### src/rtl/fetch_pkg.sv
// fetch_pkg -- shared types and constants for the instruction fetch sequencer.
//   fetch_state_t : sequencer FSM states
//   HALT_BYTE     : byte value that, repeated across a whole word, halts the run
package fetch_pkg;

   typedef enum logic [2:0] {
      IDLE,
      FETCH,
      CHECK,
      EXEC,
      DONE
   } fetch_state_t;

   localparam logic [7:0] HALT_BYTE = 8'h00;

endpackage

### src/rtl/instr_fetch_seq_byte_assembler.sv
// byte_assembler -- walks one instruction's bytes out of byte-wide memory.
// While run=1 the counter k steps 0..NBYTES and then parks at NBYTES+1.
// Address base+k is offered for k<NBYTES; the byte returned one cycle later
// lands in word[8(k-1)+:8] for 1<=k<=NBYTES. Dropping run rewinds k to 0.
// Ports:
//   clk, rst       : clock, synchronous active-high reset
//   run            : step the counter this cycle
//   base           : byte address of byte 0 (PC width, wrapped to IADDR_W)
//   rdata          : memory read data (one-cycle latency)
//   addr, addr_vld : memory address and its qualifier
//   k              : current byte counter
//   last           : final byte is captured this cycle
//   full           : word is complete once this cycle's capture lands
//   word_nxt       : word including this cycle's capture
module byte_assembler
   import fetch_pkg::*;
#(
   parameter int NBYTES  = 4,
   parameter int PC_W    = 32,
   parameter int IADDR_W = 10,
   parameter int KW      = $clog2(NBYTES + 2)
) (
   input  logic                  clk,
   input  logic                  rst,
   input  logic                  run,
   input  logic [PC_W-1:0]       base,
   input  logic [7:0]            rdata,
   output logic [IADDR_W-1:0]    addr,
   output logic                  addr_vld,
   output logic [KW-1:0]         k,
   output logic                  last,
   output logic                  full,
   output logic [8*NBYTES-1:0]   word_nxt
);

   localparam logic [KW-1:0] K_LAST = KW'(NBYTES);

   logic [8*NBYTES-1:0] word;

   always_ff @(posedge clk) begin
      if (rst) begin
         k    <= '0;
         word <= '0;
      end else begin
         if (!run)
            k <= '0;
         else if (k <= K_LAST)
            k <= k + KW'(1);
         word <= word_nxt;
      end
   end

   // byte requested at k-1 comes back now
   always_comb begin
      word_nxt = word;
      for (int b = 0; b < NBYTES; b++)
         if (run && k == KW'(b + 1))
            word_nxt[8*b +: 8] = rdata;
   end

   assign addr     = IADDR_W'(base + PC_W'(k));
   assign addr_vld = run && (k < K_LAST);
   assign last     = run && (k == K_LAST);
   assign full     = run && (k >= K_LAST);

endmodule

### src/rtl/instr_fetch_seq.sv
// instr_fetch_seq -- instruction fetch sequencer for the FakeCPU core.
// Reads INSTR_BYTES bytes little-endian from byte-wide instruction memory
// starting at the PC, writes PC+INSTR_BYTES back once per instruction and
// offers the word to decode on a valid/ready handshake. An all-zero word
// halts the run (finish) until go drops.
// Optional feature macro: FETCH_PREFETCH_EN -- while decode holds an
// instruction, a shadow assembler fetches the next one; an unredirected,
// complete shadow skips the FETCH phase after the handshake.
// Ports:
//   clk, rst            : clock, synchronous active-high reset
//   go                  : run enable; low aborts to IDLE
//   finish              : halt reached, held while go=1
//   imem_addr/imem_rdata: instruction memory byte port (1-cycle read)
//   pc_rdata            : current PC value
//   pc_wdata/pc_wren    : PC write port, one pulse per instruction
//   pc_redirect         : decode wrote the PC (used only with prefetch)
//   instr/instr_valid   : assembled instruction offered to decode
//   instr_ready         : decode consumed the instruction
module instr_fetch_seq
   import fetch_pkg::*;
#(
   parameter int INSTR_BYTES = 4,
   parameter int PC_W        = 32,
   parameter int IADDR_W     = 10
) (
   input  logic                     clk,
   input  logic                     rst,
   input  logic                     go,
   output logic                     finish,
   output logic [IADDR_W-1:0]       imem_addr,
   input  logic [7:0]               imem_rdata,
   input  logic [PC_W-1:0]          pc_rdata,
   output logic [PC_W-1:0]          pc_wdata,
   output logic                     pc_wren,
   input  logic                     pc_redirect,
   output logic [8*INSTR_BYTES-1:0] instr,
   output logic                     instr_valid,
   input  logic                     instr_ready
);

   localparam int                KW        = $clog2(INSTR_BYTES + 2);
   localparam int                IW        = 8 * INSTR_BYTES;
   localparam logic [PC_W-1:0]   STEP      = PC_W'(INSTR_BYTES);
   localparam logic [IW-1:0]     HALT_WORD = {INSTR_BYTES{HALT_BYTE}};

   fetch_state_t         state, state_nxt;
   logic [PC_W-1:0]      base;
   logic [PC_W-1:0]      m_base;
   logic                 m_run, m_addr_vld, m_last, m_full;
   logic [IADDR_W-1:0]   m_addr;
   logic [KW-1:0]        m_k;
   logic [IW-1:0]        m_word_nxt;
   logic                 is_halt, xfer, pf_take, pf_hit;
   logic                 unused_sig;

   // ---------------- main assembler ----------------
   assign m_run  = (state == FETCH);
   // base is only registered at the end of k=0, so byte 0 reads the PC directly
   assign m_base = (m_k == '0) ? pc_rdata : base;

   byte_assembler #(
      .NBYTES (INSTR_BYTES),
      .PC_W   (PC_W),
      .IADDR_W(IADDR_W),
      .KW     (KW)
   ) u_main (
      .clk     (clk),
      .rst     (rst),
      .run     (m_run),
      .base    (m_base),
      .rdata   (imem_rdata),
      .addr    (m_addr),
      .addr_vld(m_addr_vld),
      .k       (m_k),
      .last    (m_last),
      .full    (m_full),
      .word_nxt(m_word_nxt)
   );

   assign is_halt = (instr == HALT_WORD);
   // instr_valid is high for the whole of EXEC, so ready there is the transfer
   assign xfer    = (state == EXEC) && instr_ready;

`ifdef FETCH_PREFETCH_EN
   // ---------------- shadow assembler ----------------
   logic                 s_run, s_addr_vld, s_last, s_full, stale;
   logic [PC_W-1:0]      s_base;
   logic [IADDR_W-1:0]   s_addr;
   logic [KW-1:0]        s_k;
   logic [IW-1:0]        s_word_nxt;

   assign s_run  = (state == EXEC);
   assign s_base = base + STEP;

   byte_assembler #(
      .NBYTES (INSTR_BYTES),
      .PC_W   (PC_W),
      .IADDR_W(IADDR_W),
      .KW     (KW)
   ) u_shadow (
      .clk     (clk),
      .rst     (rst),
      .run     (s_run),
      .base    (s_base),
      .rdata   (imem_rdata),
      .addr    (s_addr),
      .addr_vld(s_addr_vld),
      .k       (s_k),
      .last    (s_last),
      .full    (s_full),
      .word_nxt(s_word_nxt)
   );

   // a redirect in the handshake cycle itself also spoils the shadow
   assign pf_take = s_full && !stale && !pc_redirect;

   always_ff @(posedge clk) begin
      if (rst) begin
         stale  <= 1'b0;
         pf_hit <= 1'b0;
      end else begin
         stale  <= (state == EXEC) && (stale || pc_redirect);
         pf_hit <= go && xfer && pf_take;
      end
   end

   // FETCH and EXEC are exclusive, so the two address sources never collide
   assign imem_addr  = m_addr_vld ? m_addr : (s_addr_vld ? s_addr : '0);
   assign unused_sig = ^{m_full, m_word_nxt, s_last, s_k};
`else
   assign pf_take    = 1'b0;
   assign pf_hit     = 1'b0;
   assign imem_addr  = m_addr_vld ? m_addr : '0;
   assign unused_sig = ^{m_full, m_word_nxt, pc_redirect};
`endif

   // ---------------- FSM ----------------
   always_ff @(posedge clk) begin
      if (rst)
         state <= IDLE;
      else
         state <= state_nxt;
   end

   always_comb begin
      state_nxt = state;
      case (state)
         IDLE:  if (!finish) state_nxt = FETCH;
         FETCH: if (m_last) state_nxt = CHECK;
         CHECK: state_nxt = is_halt ? DONE : EXEC;
         EXEC:  if (instr_ready) state_nxt = pf_take ? CHECK : FETCH;
         DONE:  state_nxt = DONE;
         default: state_nxt = IDLE;
      endcase
      if (!go)
         state_nxt = IDLE;
   end

   // A prefetch hit advances base at the handshake, so base+STEP is the
   // correct write value in both the FETCH and the CHECK pulse.
   assign pc_wren  = !rst && go &&
                     ((state == FETCH && m_last) || (state == CHECK && pf_hit));
   assign pc_wdata = pc_wren ? (base + STEP) : '0;

   // ---------------- datapath ----------------
   always_ff @(posedge clk) begin
      if (rst) begin
         base        <= '0;
         instr       <= '0;
         finish      <= 1'b0;
         instr_valid <= 1'b0;
      end else begin
         finish      <= go && ((state == CHECK && is_halt) || (state == DONE));
         instr_valid <= go && ((state == CHECK && !is_halt) ||
                               (state == EXEC && !instr_ready));
         if (state == FETCH && m_k == '0)
            base <= pc_rdata;
         for (int b = 0; b < INSTR_BYTES; b++)
            if (state == FETCH && m_k == KW'(b + 1))
               instr[8*b +: 8] <= imem_rdata;
`ifdef FETCH_PREFETCH_EN
         if (go && xfer && pf_take) begin
            instr <= s_word_nxt;
            base  <= base + STEP;
         end
`endif
      end
   end

endmodule
### config.mk
export PLATFORM = ihp-sg13g2
export DESIGN_NAME = instr_fetch_seq
export DESIGN_NICKNAME = d
export VERILOG_FILES = /design/src/rtl/fetch_pkg.sv /design/src/rtl/instr_fetch_seq_byte_assembler.sv /design/src/rtl/instr_fetch_seq.sv
export SDC_FILE = /design/constraint.sdc
export NUM_CORES = 1
export LEC_CHECK = 0
export BUFFER_PORTS_ARGS = -buffer_cell sg13g2_buf_2
export CORE_MARGIN = 20
export CORE_UTILIZATION = 45
export CTS_CLUSTER_SIZE = 8
export DETAILED_ROUTE_END_ITERATION = 16
export PLACE_DENSITY_LB_ADDON = 0.3
export SLEW_MARGIN = 15
export SYNTH_ARGS = -nofsm -noshare
export SYNTH_HDL_FRONTEND = slang
export SYNTH_SLANG_ARGS = --single-unit
### constraint.sdc
create_clock -name clk -period 1.7 [get_ports clk]
set_clock_uncertainty 0.1 [all_clocks]
set_input_delay 0.085 -clock clk [delete_from_list [all_inputs] [get_ports clk]]
set_output_delay 0.085 -clock clk [all_outputs]
set_load 0.005 [all_outputs]
Word level (Yosys, flattened, before mapping)
Index checks and enable logic that the tools add are counted.
{ "word_totals": {"memories": 0, "latch_bits": 0, "romBits": 0, "wordCells": 60, "output_inout_bits": 77, "regBits": 72, "ramBits": 0} }
{ "classes": {"n_reduce_logical": 25, "shift": 0, "n_mul": 0, "mux": 8, "n_eq_ne": 11, "addsub": 3, "n_bitwise": 2, "magnitude_cmp": 2, "div_mod_pow": 0} }
{ "op_table": {"columns": ["cell", "count"], "rows": [
  ["$add A32 B3 Y32 const B", 1],
  ["$logic_not A32 Y1", 1],
  ["$mux W32", 1],
  ["$mux W10", 2],
  ["$pmux W3 S5", 1],
  ["$logic_and A1 B1 Y1", 14],
  ["$eq A3 B2 Y1 const B", 4],
  ["$mux W3", 4],
  ["$add A10 B3 Y10", 1],
  ["$eq A3 B1 Y1 const B", 2],
  ["$eq A3 B3 Y1 const B", 2],
  ["$logic_not A3 Y1", 2],
  ["$ne A2 B2 Y1 const B", 3],
  ["$reduce_or A2 Y1", 2],
  ["$add A3 B1 Y3 const B", 1],
  ["$le A3 B3 Y1 const B", 1],
  ["$logic_not A1 Y1", 3],
  ["$lt A3 B3 Y1 const B", 1],
  ["$reduce_and A3 Y1", 1],
  ["$logic_or A1 B1 Y1", 2],
  ["$not A1 Y1", 2]
]} }

Logic depth before layout (Yosys ltp)
Gate-level depths: netlist (run 1).
{ "logic_depth": {"ltp_word": 5, "ltp_mapped": 9, "ltp_nobuf": 6} }

Modules after synthesis
Synthesis (run 1) repeated with hierarchy kept, for this count alone.
{ "unflattened": {"hier_cells": 646, "area_unflattened_um2": 10860.9} }
{ "by_module_without_submodules": {"columns": ["mod", "cells_per_inst", "area_per_inst_um2", "seq_area_each_um2", "instances"], "rows": [
  ["instr_fetch_seq", 490, 7638.6, 3380.2, 1],
  ["byte_assembler", 156, 3222.3, 1714.6, 1]
]} }

Worst setup path after synthesis (run 1)
Ideal clock, no wire load.
{ "synth_timing": {"path_kind": "register to output", "from": "register base[2]", "to": "output pc_wdata[23]", "path_slack_ns": 0.349, "required_time_ns": 1.515, "path_stages_with_launch": 9, "arrival_ns": 1.166, "cell_sequence": "dfrbpq_1 -> buf_16 -> nand3_1 -> buf_4 -> nor4_2 -> buf_8 -> nand4_1 -> or3_1 -> a21oi_2"} }
{ "synth_between": {"elab_chain_len": 2} }
{ "synth_rtl": {"columns": ["item", "line_no", "text"], "rows": [
  ["start, declared", "instr_fetch_seq.sv:47", "logic [PC_W-1:0] base;"],
  ["start signal, assigned", "instr_fetch_seq.sv:177", "base <= pc_rdata;"],
  ["$add A32 B3 Y32", "instr_fetch_seq.sv:163", "assign pc_wdata = pc_wren ? (base + STEP) : '0;"],
  ["$mux W32", "instr_fetch_seq.sv:163", null],
  ["end, declared", "instr_fetch_seq.sv:33", "output logic [PC_W-1:0] pc_wdata,"]
]} }
Every way passes these cells.

Worst setup path in the final report (run 1)
{ "layout_timing": {"from": "register state[1]", "to": "output pc_wdata[0]"} }
{ "layout_between": {"elab_chain_len": 5} }
{ "layout_rtl": {"columns": ["item", "line_no", "text"], "rows": [
  ["start, declared", "instr_fetch_seq.sv:46", "fetch_state_t state, state_nxt;"],
  ["start signal, assigned", "instr_fetch_seq.sv:142", "state <= state_nxt;"],
  ["$eq A3 B1 Y1 *", "instr_fetch_seq.sv:57, instr_fetch_seq.sv:162", null],
  ["$logic_and A1 B1 Y1", "instr_fetch_seq_byte_assembler.sv:63", "assign last = run && (k == K_LAST);"],
  ["$logic_and A1 B1 Y1 *", "instr_fetch_seq.sv:162", "((state == FETCH && m_last) || (state == CHECK && pf_hit));"],
  ["$logic_and A1 B1 Y1 *", "instr_fetch_seq.sv:161", "assign pc_wren = !rst && go &&"],
  ["$mux W32 *", "instr_fetch_seq.sv:163", null]
]} }
Mark *: on every way between the ends. The rest lies on a longest branch, timed or not.

==> metrics.csv, run 1 <==
stage,metric,value,unit
die,I/O pins,122,
die,# rows,34,
outcome,failing checks,"fanout limit, setup timing",
cells_and_area,post-layout util,67.0,%
placement,IO buf count,120,
synthesis,Post-Syn Instances,549,
cells_and_area,NumNets Final,880,
sta,RSZ-0062 raised after global routing,yes,
clock_network,clock tree root driver cell,buf_4,
sta,fmax,573,MHz
clock_network,Clock Latency Late Sink,340,ps
placement,Placer Congestion,0.574,
synthesis,main combinational cell family by area after synthesis,simple AND/OR/NAND/NOR gates,
setup_path,critical path class,reg -> out,
drt,vias,4567,
synthesis,#FFs+latches synth,72,
die,core footprint,17000,µm²
drt,WL final,20.2,mm
clock_network,Clock Path Buffers,2,
sta,hold slack,189,ps
drt,vias per cell,5.43,
die,Tapcells,0,
power,total power,3.88,mW
drt,drt drc,0,
drt,drt initial violations,242,
sta,normalized max-slew margin,84.9,%
sta,Max Slew Vio Count,0,
global_routing,Tot GR Track Use,8.79,%
synthesis,synth unique cells,33,
synthesis,post-synthesis simple-gate area fraction,29.1,%
setup_path,crit path launch type,register,
synthesis,sequential-to-total area share from yosys stat,44.4,%
power,maximum vdd ir drop,7.14,mV
cells_and_area,Antenna diodes,0,
die,chip width,173,µm
clock_network,H-Tree Depth,4,
drt,DRT Pass-1 Iters,4,
drt,ANT nets after route,0,
clock_network,"Reg clk slew, reported paths",30,ps
sta,Final WS setup,-46.3,ps
global_routing,first-pass GRT wire length,30.2,mm
global_routing,GR Overflow Total,0,
placement,DP HPWL,14.5,mm
global_routing,pin count of the biggest net entering global routing,17,
cells_and_area,most frequent cells in the layout,"buf_2 (133), nand2_1 (127), tiehi (72)",
outcome,status,finished with violations,
setup_path,Crit. End Element,primary output,
synthesis,prevailing post-synth register cell,dfrbpq_1,
power,LEAKAGE,427,nW
global_routing,number of global-route vias before repair,4523,
flow_run,max-cap violations,0,
sta,Finish-stage setup viols,3,
drt,DR WL/cell,24.0,µm
synthesis,yosys warns,1,
die,die area,29900,µm²
cells_and_area,Area Growth Syn to Fin,43.8,%
synthesis,syn avg cell area,14.5,µm²
synthesis,mapped cell area,7940,µm²
synthesis,xor/xnor cell area share of the yosys netlist,5.30,%
cells_and_area,area of the multi-input gates,3940,µm²
power,Pwr per Cell Area,340,nW/µm²
setup_path,WP data arrival,1560,ps
sta,min cycle time layout,1750,ps
cells_and_area,"commonest non-fill, non-tap cell in the layout",buf_2,
global_routing,initial antenna violation count,0,
cells_and_area,share of cells above drive strength 1,26.8,%
die,Initial Util,46.6,%
synthesis,proportion of synthesized area in mux cells,0.457,%
setup_path,"Req. time, crit path",1510,ps
synthesis,Compound-Gate Fraction of Synth Area,12.4,%
sta,worst slew pin tran,379,ps
worst_hold_path,worst min path class,in -> reg,
sta,max-fanout violation count,1,
cells_and_area,Reg area,3540,µm²
cells_and_area,fin cells,841,
clock_network,CTS Buf Count,17,
setup_path,Crit Path Max Fanout,8,
cells_and_area,filler instances,870,
sta,Hold Fails Final Rpt,0,
die,Die Span Y,173,µm
sta,fin crit share,103,%
clock_network,# clock sinks,72,
clock_network,CTS tree,done,
placement,placed cell count,743,
[cells by family after synthesis]
logic type	Yosys count
AND/OR/NAND/NOR	275
buffers and inverters	67
XOR/XNOR	29
AO/OA/AOI/OAI	103
multiplexers	2
other	1
flip-flops	72
[layer usage]
metal	vias up	wire, µm	GRT usage, %
Metal2	2059	11200	23.5
Metal4	0	834	0.240
Metal3	116	8170	12.8
Metal1	2392	-	-
Metal5	-	0	0
[worst max-delay path: stages (launching register included)]
cell and delay [ps]:
dfrbpq_2 190, nand2b_1 100, or4_1 240, or2_1 130, or2_2 160, buf_16 100, buf_16 80, inv_8 20
and2_1 100, buf_2 90
[stage by stage]
| step | area, µm² | setup slack, ps | TNS [ps] |
|---|---|---|---|
| 2_1_floorplan | 8450 | 349 | 0 |
| 3_3_place_gp | 9420 | 194 | 0 |
| 3_5_place_dp | 9420 | 160 | 0 |
| 4_1_cts | 10800 | -18.2 | -136 |
| 5_1_grt | 11400 | -162 | -3610 |
| 6_report | 11400 | -46.3 | -54.8 |
[flip-flops by register name, indices dropped and copies added (netlist names)]
register,count
u_main.k,3
base,32
state,3
instr_valid,1
instr,32
finish,1
[what timing repair did]
item	4_1_cts	5_1_grt
cloned	0	0
hold buffers	44	0
gates resized for setup	28	60
setup buffers	7	22
endpoints found under the hold margin	69	0
pin swaps	8	29
endpoints found under the setup margin	36	42
[synth_stat cells, drive strengths merged (4+ instances only)]
cell,number,area share (%)
or2,4,0.46
nor3,10,1.1
buf,47,6.8
dfrbpq,72,44
xor2,16,2.9
or3,10,1.6
a221oi,4,0.73
nor4,17,2.6
a21oi,72,8.4
and3,5,0.80
xnor2,13,2.4
inv,20,1.4
and2,11,1.3
nand2b,7,0.80
nor2b,7,0.80
nand3,14,1.6
nand2,131,12
nand4,9,1.2
a22oi,8,1.1
o21ai,18,2.1
nor2,47,4.3
[where the power goes]
group          switching [mW]  internal (mW)
Clock                   0.480          0.723
Combinational           0.158          0.150
Sequential             0.0259           2.34
Total                   0.664           3.22
[layout make-up]
class	count	area share, %
multi-input combinational	409	34.6
tie	72	4.58
clock inverter	8	0.382
inverter	20	1.07
sequential	72	31.1
timing repair buffer	243	24.9
clock buffer	17	3.44
[path summary, 6_finish.rpt]
check                           depth (start not counted)  slack, ps          end      from
worst max-delay path                                    9        -50  pc_wdata[0]  state[1]
worst max register to register                          6        160  instr_valid  instr[8]
worst min-delay path                                    3        190     instr[0]       rst
worst min register to register                          2        200     base[30]  base[30]
Note: power is estimated with default switching activity, not from simulation.
==> run 2: changes to the inputs <==
==> constraint.sdc (replaced) <==
create_clock -name clk -period 1.8 [get_ports clk]
set_clock_uncertainty 0.1 [all_clocks]
set_input_delay 0.09 -clock clk [delete_from_list [all_inputs] [get_ports clk]]
set_output_delay 0.09 -clock clk [all_outputs]
set_load 0.05 [all_outputs]
==> metrics.csv, run 2 (synthesis gave the netlist of run 1 again) <==
stage,metric,value,unit
global_routing,pin count of the biggest net entering global routing,17,
clock_network,Clock Latency Late Sink,340,ps
sta,fin crit share,99.1,%
setup_path,Reg2Reg Depth,6,
setup_path,WP data arrival,1590,ps
power,LEAKAGE,434,nW
outcome,status,finished with violations,
setup_path,Crit path depth,9,
global_routing,first-pass GRT wire length,29.7,mm
setup_path,CP Cell Sequence,nand2_2 -> nor4_2 -> buf_2 -> buf_2 -> nand3_1 -> buf_2 -> o21ai_1 -> a21oi_2 -> buf_8,
clock_network,CTS tree,done,
cells_and_area,post-layout util,68.0,%
cells_and_area,"commonest non-fill, non-tap cell in the layout",nand2_1,
global_routing,initial antenna violation count,0,
cells_and_area,NumNets Final,877,
setup_path,highest-delay cell along the critical path,dfrbpq_2,
die,Initial Util,46.6,%
sta,Hold Fails Final Rpt,0,
cells_and_area,Antenna diodes,0,
die,chip width,173,µm
setup_path,Crit Path Max Fanout,6,
placement,DP HPWL,14.7,mm
global_routing,GR Overflow Total,0,
setup_path,CP peak stage delay,230,ps
global_routing,number of global-route vias before repair,4535,
outcome,failing checks,fanout limit,
sta,Finish-stage setup viols,0,
power,maximum vdd ir drop,10.5,mV
global_routing,Tot GR Track Use,8.63,%
drt,ANT nets after route,0,
die,core footprint,17000,µm²
sta,RSZ-0062 raised after global routing,yes,
cells_and_area,most frequent cells in the layout,"nand2_1 (128), buf_2 (97), tiehi (72)",
clock_network,CTS Buf Count,17,
clock_network,clock tree root driver cell,buf_4,
drt,DR WL/cell,24.1,µm
drt,drt drc,0,
die,# rows,34,
setup_path,worst reg-to-reg setup slack,140,ps
flow_run,max-cap violations,0,
worst_hold_path,WHS Path Cells,2,
cells_and_area,Area Growth Syn to Fin,45.9,%
cells_and_area,final instance area,11600,µm²
clock_network,"Reg clk slew, reported paths",30,ps
sta,max-fanout violation count,1,
setup_path,Crit. End Element,primary output,
placement,Placer Congestion,0.578,
setup_path,CP dominant cell by count,buf_2,
sta,worst slew pin tran,366,ps
sta,min cycle time layout,1780,ps
drt,drt initial violations,305,
clock_network,H-Tree Depth,4,
cells_and_area,Regs by FF count,"base x32, instr x32",
setup_path,"Req. time, crit path",1610,ps
setup_path,Crit path max-delay family,buffers and inverters,
drt,WL final,20.2,mm
placement,dpl cell area,9340,µm²
placement,IO buf count,120,
setup_path,Crit path buffers/inverters,4,
sta,Max Slew Vio Count,0,
die,Tapcells,0,
sta,fmax,560,MHz
setup_path,crit path launch type,register,
worst_hold_path,worst min path class,reg -> reg,
die,Die Span Y,173,µm
cells_and_area,share of cells above drive strength 1,26.3,%
drt,vias,4710,
drt,vias per cell,5.62,
clock_network,# clock sinks,72,
power,Pwr per Cell Area,318,nW/µm²
setup_path,critical path class,reg -> out,
sta,normalized max-slew margin,85.4,%
drt,DRT Pass-1 Iters,4,
die,I/O pins,122,
clock_network,Clock Path Buffers,2,
die,die area,29900,µm²
-- run 2: changes by cell type in the layout (fill, tap and decap cells not counted), sizes merged --
cell         delta
dlygate4sd3     +2
buf             -5
-- run 2: path summary, 6_finish.rpt --
check,start,to
worst max-delay path,base[8],pc_wdata[21]
worst min-delay path,base[30],base[30]
worst max register to register,instr[16],instr_valid
worst min register to register,base[30],base[30]
-- run 2: stage by stage --
stage / hold slack (ps) / total power [mW] / setup slack, ps / TNS [ps] / instances
floorplan: 95.8 / 2.40 / 232 / 0 / 620
global placement: 161 / 2.48 / 175 / 0 / 737
detailed placement: 170 / 2.48 / 134 / 0 / 737
CTS: 186 / 3.67 / -16.8 / -37.8 / 815
global route: 175 / 3.79 / -119 / -753 / 838
finish: 203 / 3.68 / 15.8 / 0 / 838
-- run 2: cell type report --
type / instances / area (µm²)
clock buffers: 17 / 392
clock inverters: 8 / 43.5
fillers: 809 / 5450
inverters: 20 / 112
multi-input cells: 409 / 3930
flip-flops and latches: 72 / 3550
tie cells: 72 / 523
repair buffers: 240 / 3030
-- run 2: worst min-delay path, stage by stage (launching register included) --
cell,delay [ps]
dfrbpq_1,180
nand2_1,40
a21oi_1,50
-- run 2: metal layers --
metal	up-vias	track usage, %	wire length [µm]
Metal1	2396	-	-
Metal2	2136	22.9	11300
Metal3	175	12.8	7960
Metal4	3	0.0902	886
Metal5	-	0	22
-- run 2: repair_timing --
action	CTS	global route
setup buffers	7	24
resized for setup	37	111
endpoints found under the hold margin	69	0
hold buffers	46	0
gates cloned	0	0
pin swaps	9	18
endpoints found under the setup margin	34	39
-- run 2: power by group --
group,internal (mW),switching (mW)
registers,2.22,0.0251
clock network,0.683,0.444
logic,0.144,0.168
==> run 3: changes to the inputs <==
CORE_UTILIZATION = 40   (was 45)
MAX_ROUTING_LAYER = Metal4   (was default)
==> metrics.csv, run 3 (synthesis gave the netlist of run 1 again) <==
stage,metric,value,unit
sta,fmax,578,MHz
clock_network,"Reg clk slew, reported paths",30,ps
cells_and_area,"commonest non-fill, non-tap cell in the layout",nand2_1,
die,die area,32700,µm²
sta,normalized max-slew margin,85.8,%
cells_and_area,share of cells above drive strength 1,22.9,%
cells_and_area,filler instances,1035,
drt,drt drc,0,
setup_path,Crit. End Element,primary output,
drt,routed wl Metal3,8.44,mm
outcome,status,finished with violations,
setup_path,r2r endpoint,instr_valid,
die,Initial Util,41.5,%
global_routing,Tot GR Track Use,11.2,%
cells_and_area,Regs by FF count,"base x32, instr x32",
setup_path,"Req. time, crit path",1610,ps
clock_network,CTS tree,done,
worst_hold_path,worst min path class,reg -> reg,
setup_path,worst reg-to-reg setup slack,170,ps
global_routing,GR Overflow Total,0,
global_routing,initial antenna violation count,0,
die,# rows,36,
setup_path,crit path launch type,register,
die,Die Span Y,181,µm
cells_and_area,Antenna diodes,0,
power,maximum vdd ir drop,7.93,mV
sta,min cycle time layout,1730,ps
drt,vias per cell,5.45,
sta,fin crit share,96.2,%
sta,Max Slew Vio Count,0,
drt,vias,4510,
clock_network,clock tree root driver cell,buf_8,
flow_run,max-cap violations,0,
setup_path,WP data arrival,1540,ps
global_routing,pin count of the biggest net entering global routing,17,
worst_hold_path,WHS Path Cells,2,
clock_network,H-Tree Depth,4,
clock_network,Clock Path Buffers,2,
die,chip width,181,µm
cells_and_area,Area Growth Syn to Fin,43.8,%
die,Tapcells,0,
sta,Finish-stage setup viols,0,
setup_path,Crit Path Max Fanout,7,
sta,RSZ-0062 raised after global routing,yes,
setup_path,RR Startpoint,instr[17],
clock_network,Clock Latency Late Sink,290,ps
cells_and_area,NumNets Final,867,
worst_hold_path,Worst Hold End,base[30],
cells_and_area,post-layout util,59.6,%
worst_hold_path,hold_sp,base[30],
placement,Placer Congestion,0.712,
die,core footprint,19100,µm²
drt,DR WL/cell,24.0,µm
sta,Hold Fails Final Rpt,0,
placement,IO buf count,120,
sta,Final TNS setup,0,ps
power,Pwr per Cell Area,390,nW/µm²
drt,wl on Metal2,11.0,mm
die,I/O pins,122,
sta,max-fanout violation count,1,
outcome,failing checks,fanout limit,
drt,WL final,19.9,mm
clock_network,CTS Buf Count,17,
drt,Metal4 Wirelength,492,µm
placement,DP HPWL,14.9,mm
drt,ANT nets after route,0,
sta,worst slew pin tran,356,ps
drt,DRT Pass-1 Iters,4,
global_routing,first-pass GRT wire length,30.7,mm
setup_path,critical path class,reg -> out,
clock_network,# clock sinks,72,
drt,drt initial violations,195,
setup_path,Reg2Reg Depth,6,
global_routing,number of global-route vias before repair,4646,
power,LEAKAGE,561,nW
cells_and_area,most frequent cells in the layout,"nand2_1 (129), buf_2 (113), tiehi (72)",
## run 3: cell count changes in the layout (fill, tap and decap cells not counted), sizes merged
cell | previous run | this run
buf | 211 | 203
dlygate4sd3 | 46 | 44
## run 3: per-stage QoR
step           cells  setup slack [ps]  area (µm²)  power [mW]  hold WS (ps)
4_1_cts          814              1.22       11000        4.47           207
2_1_floorplan    620               232        8450        2.40          95.8
3_5_place_dp     740               161        9350        2.48           167
3_3_place_gp     740               190        9350        2.48           165
6_report         828              68.6       11400        4.45           202
5_1_grt          828             -42.8       11400        4.59           223
## run 3: power breakdown
| group | total (mW) | switching, mW | internal, mW |
|---|---|---|---|
| Combinational | 0.293 | 0.160 | 0.133 |
| Clock | 1.91 | 0.567 | 1.34 |
| Sequential | 2.24 | 0.0255 | 2.22 |
| Total | 4.45 | 0.753 | 3.69 |
## run 3: how the worst max path moves through the flow
stage	startpoint	end	slack [ps]	cells past startpoint
2_1_floorplan	base[2]	pc_wdata[22]	230	8
3_3_place_gp	base[6]	pc_wdata[28]	190	7
3_5_place_dp	base[6]	pc_wdata[21]	160	7
4_1_cts	u_main.k[2]	imem_addr[7]	1	6
5_1_grt	base[6]	pc_wdata[26]	-40	9
6_report	state[0]	pc_wdata[12]	70	7
## run 3: layout make-up
class	count	area, µm²	area share [%]
tie	72	523	4.58
clock buffer	17	749	6.57
inverter	20	109	0.954
sequential	72	3550	31.1
clock inverter	8	43.5	0.382
multi-input combinational	409	3840	33.7
timing repair buffer	230	2600	22.8
## run 3: timing repair
item | 4_1_cts | 5_1_grt
pin swaps | 5 | 14
setup buffers | 5 | 15
resized for setup | 8 | 71
hold buffers | 44 | 0
setup endpoints to repair | 24 | 38
endpoints found under the hold margin | 70 | 0
## run 3: worst max-delay path: stages (launching register included)
cell and delay (ps):
dfrbpq_2 200, nand2b_1 70, or4_1 240, or2_1 120
or2_2 220, buf_2 130, nor2_1 140, buf_8 130
## run 3: metal layers
layer,part of all wire [%],GRT usage [%],vias to the layer above
Metal1,-,-,2363
Metal2,55,20.8,2036
Metal3,42,12.4,111
Metal4,2.5,0.0684,0
Metal5,0,-,-
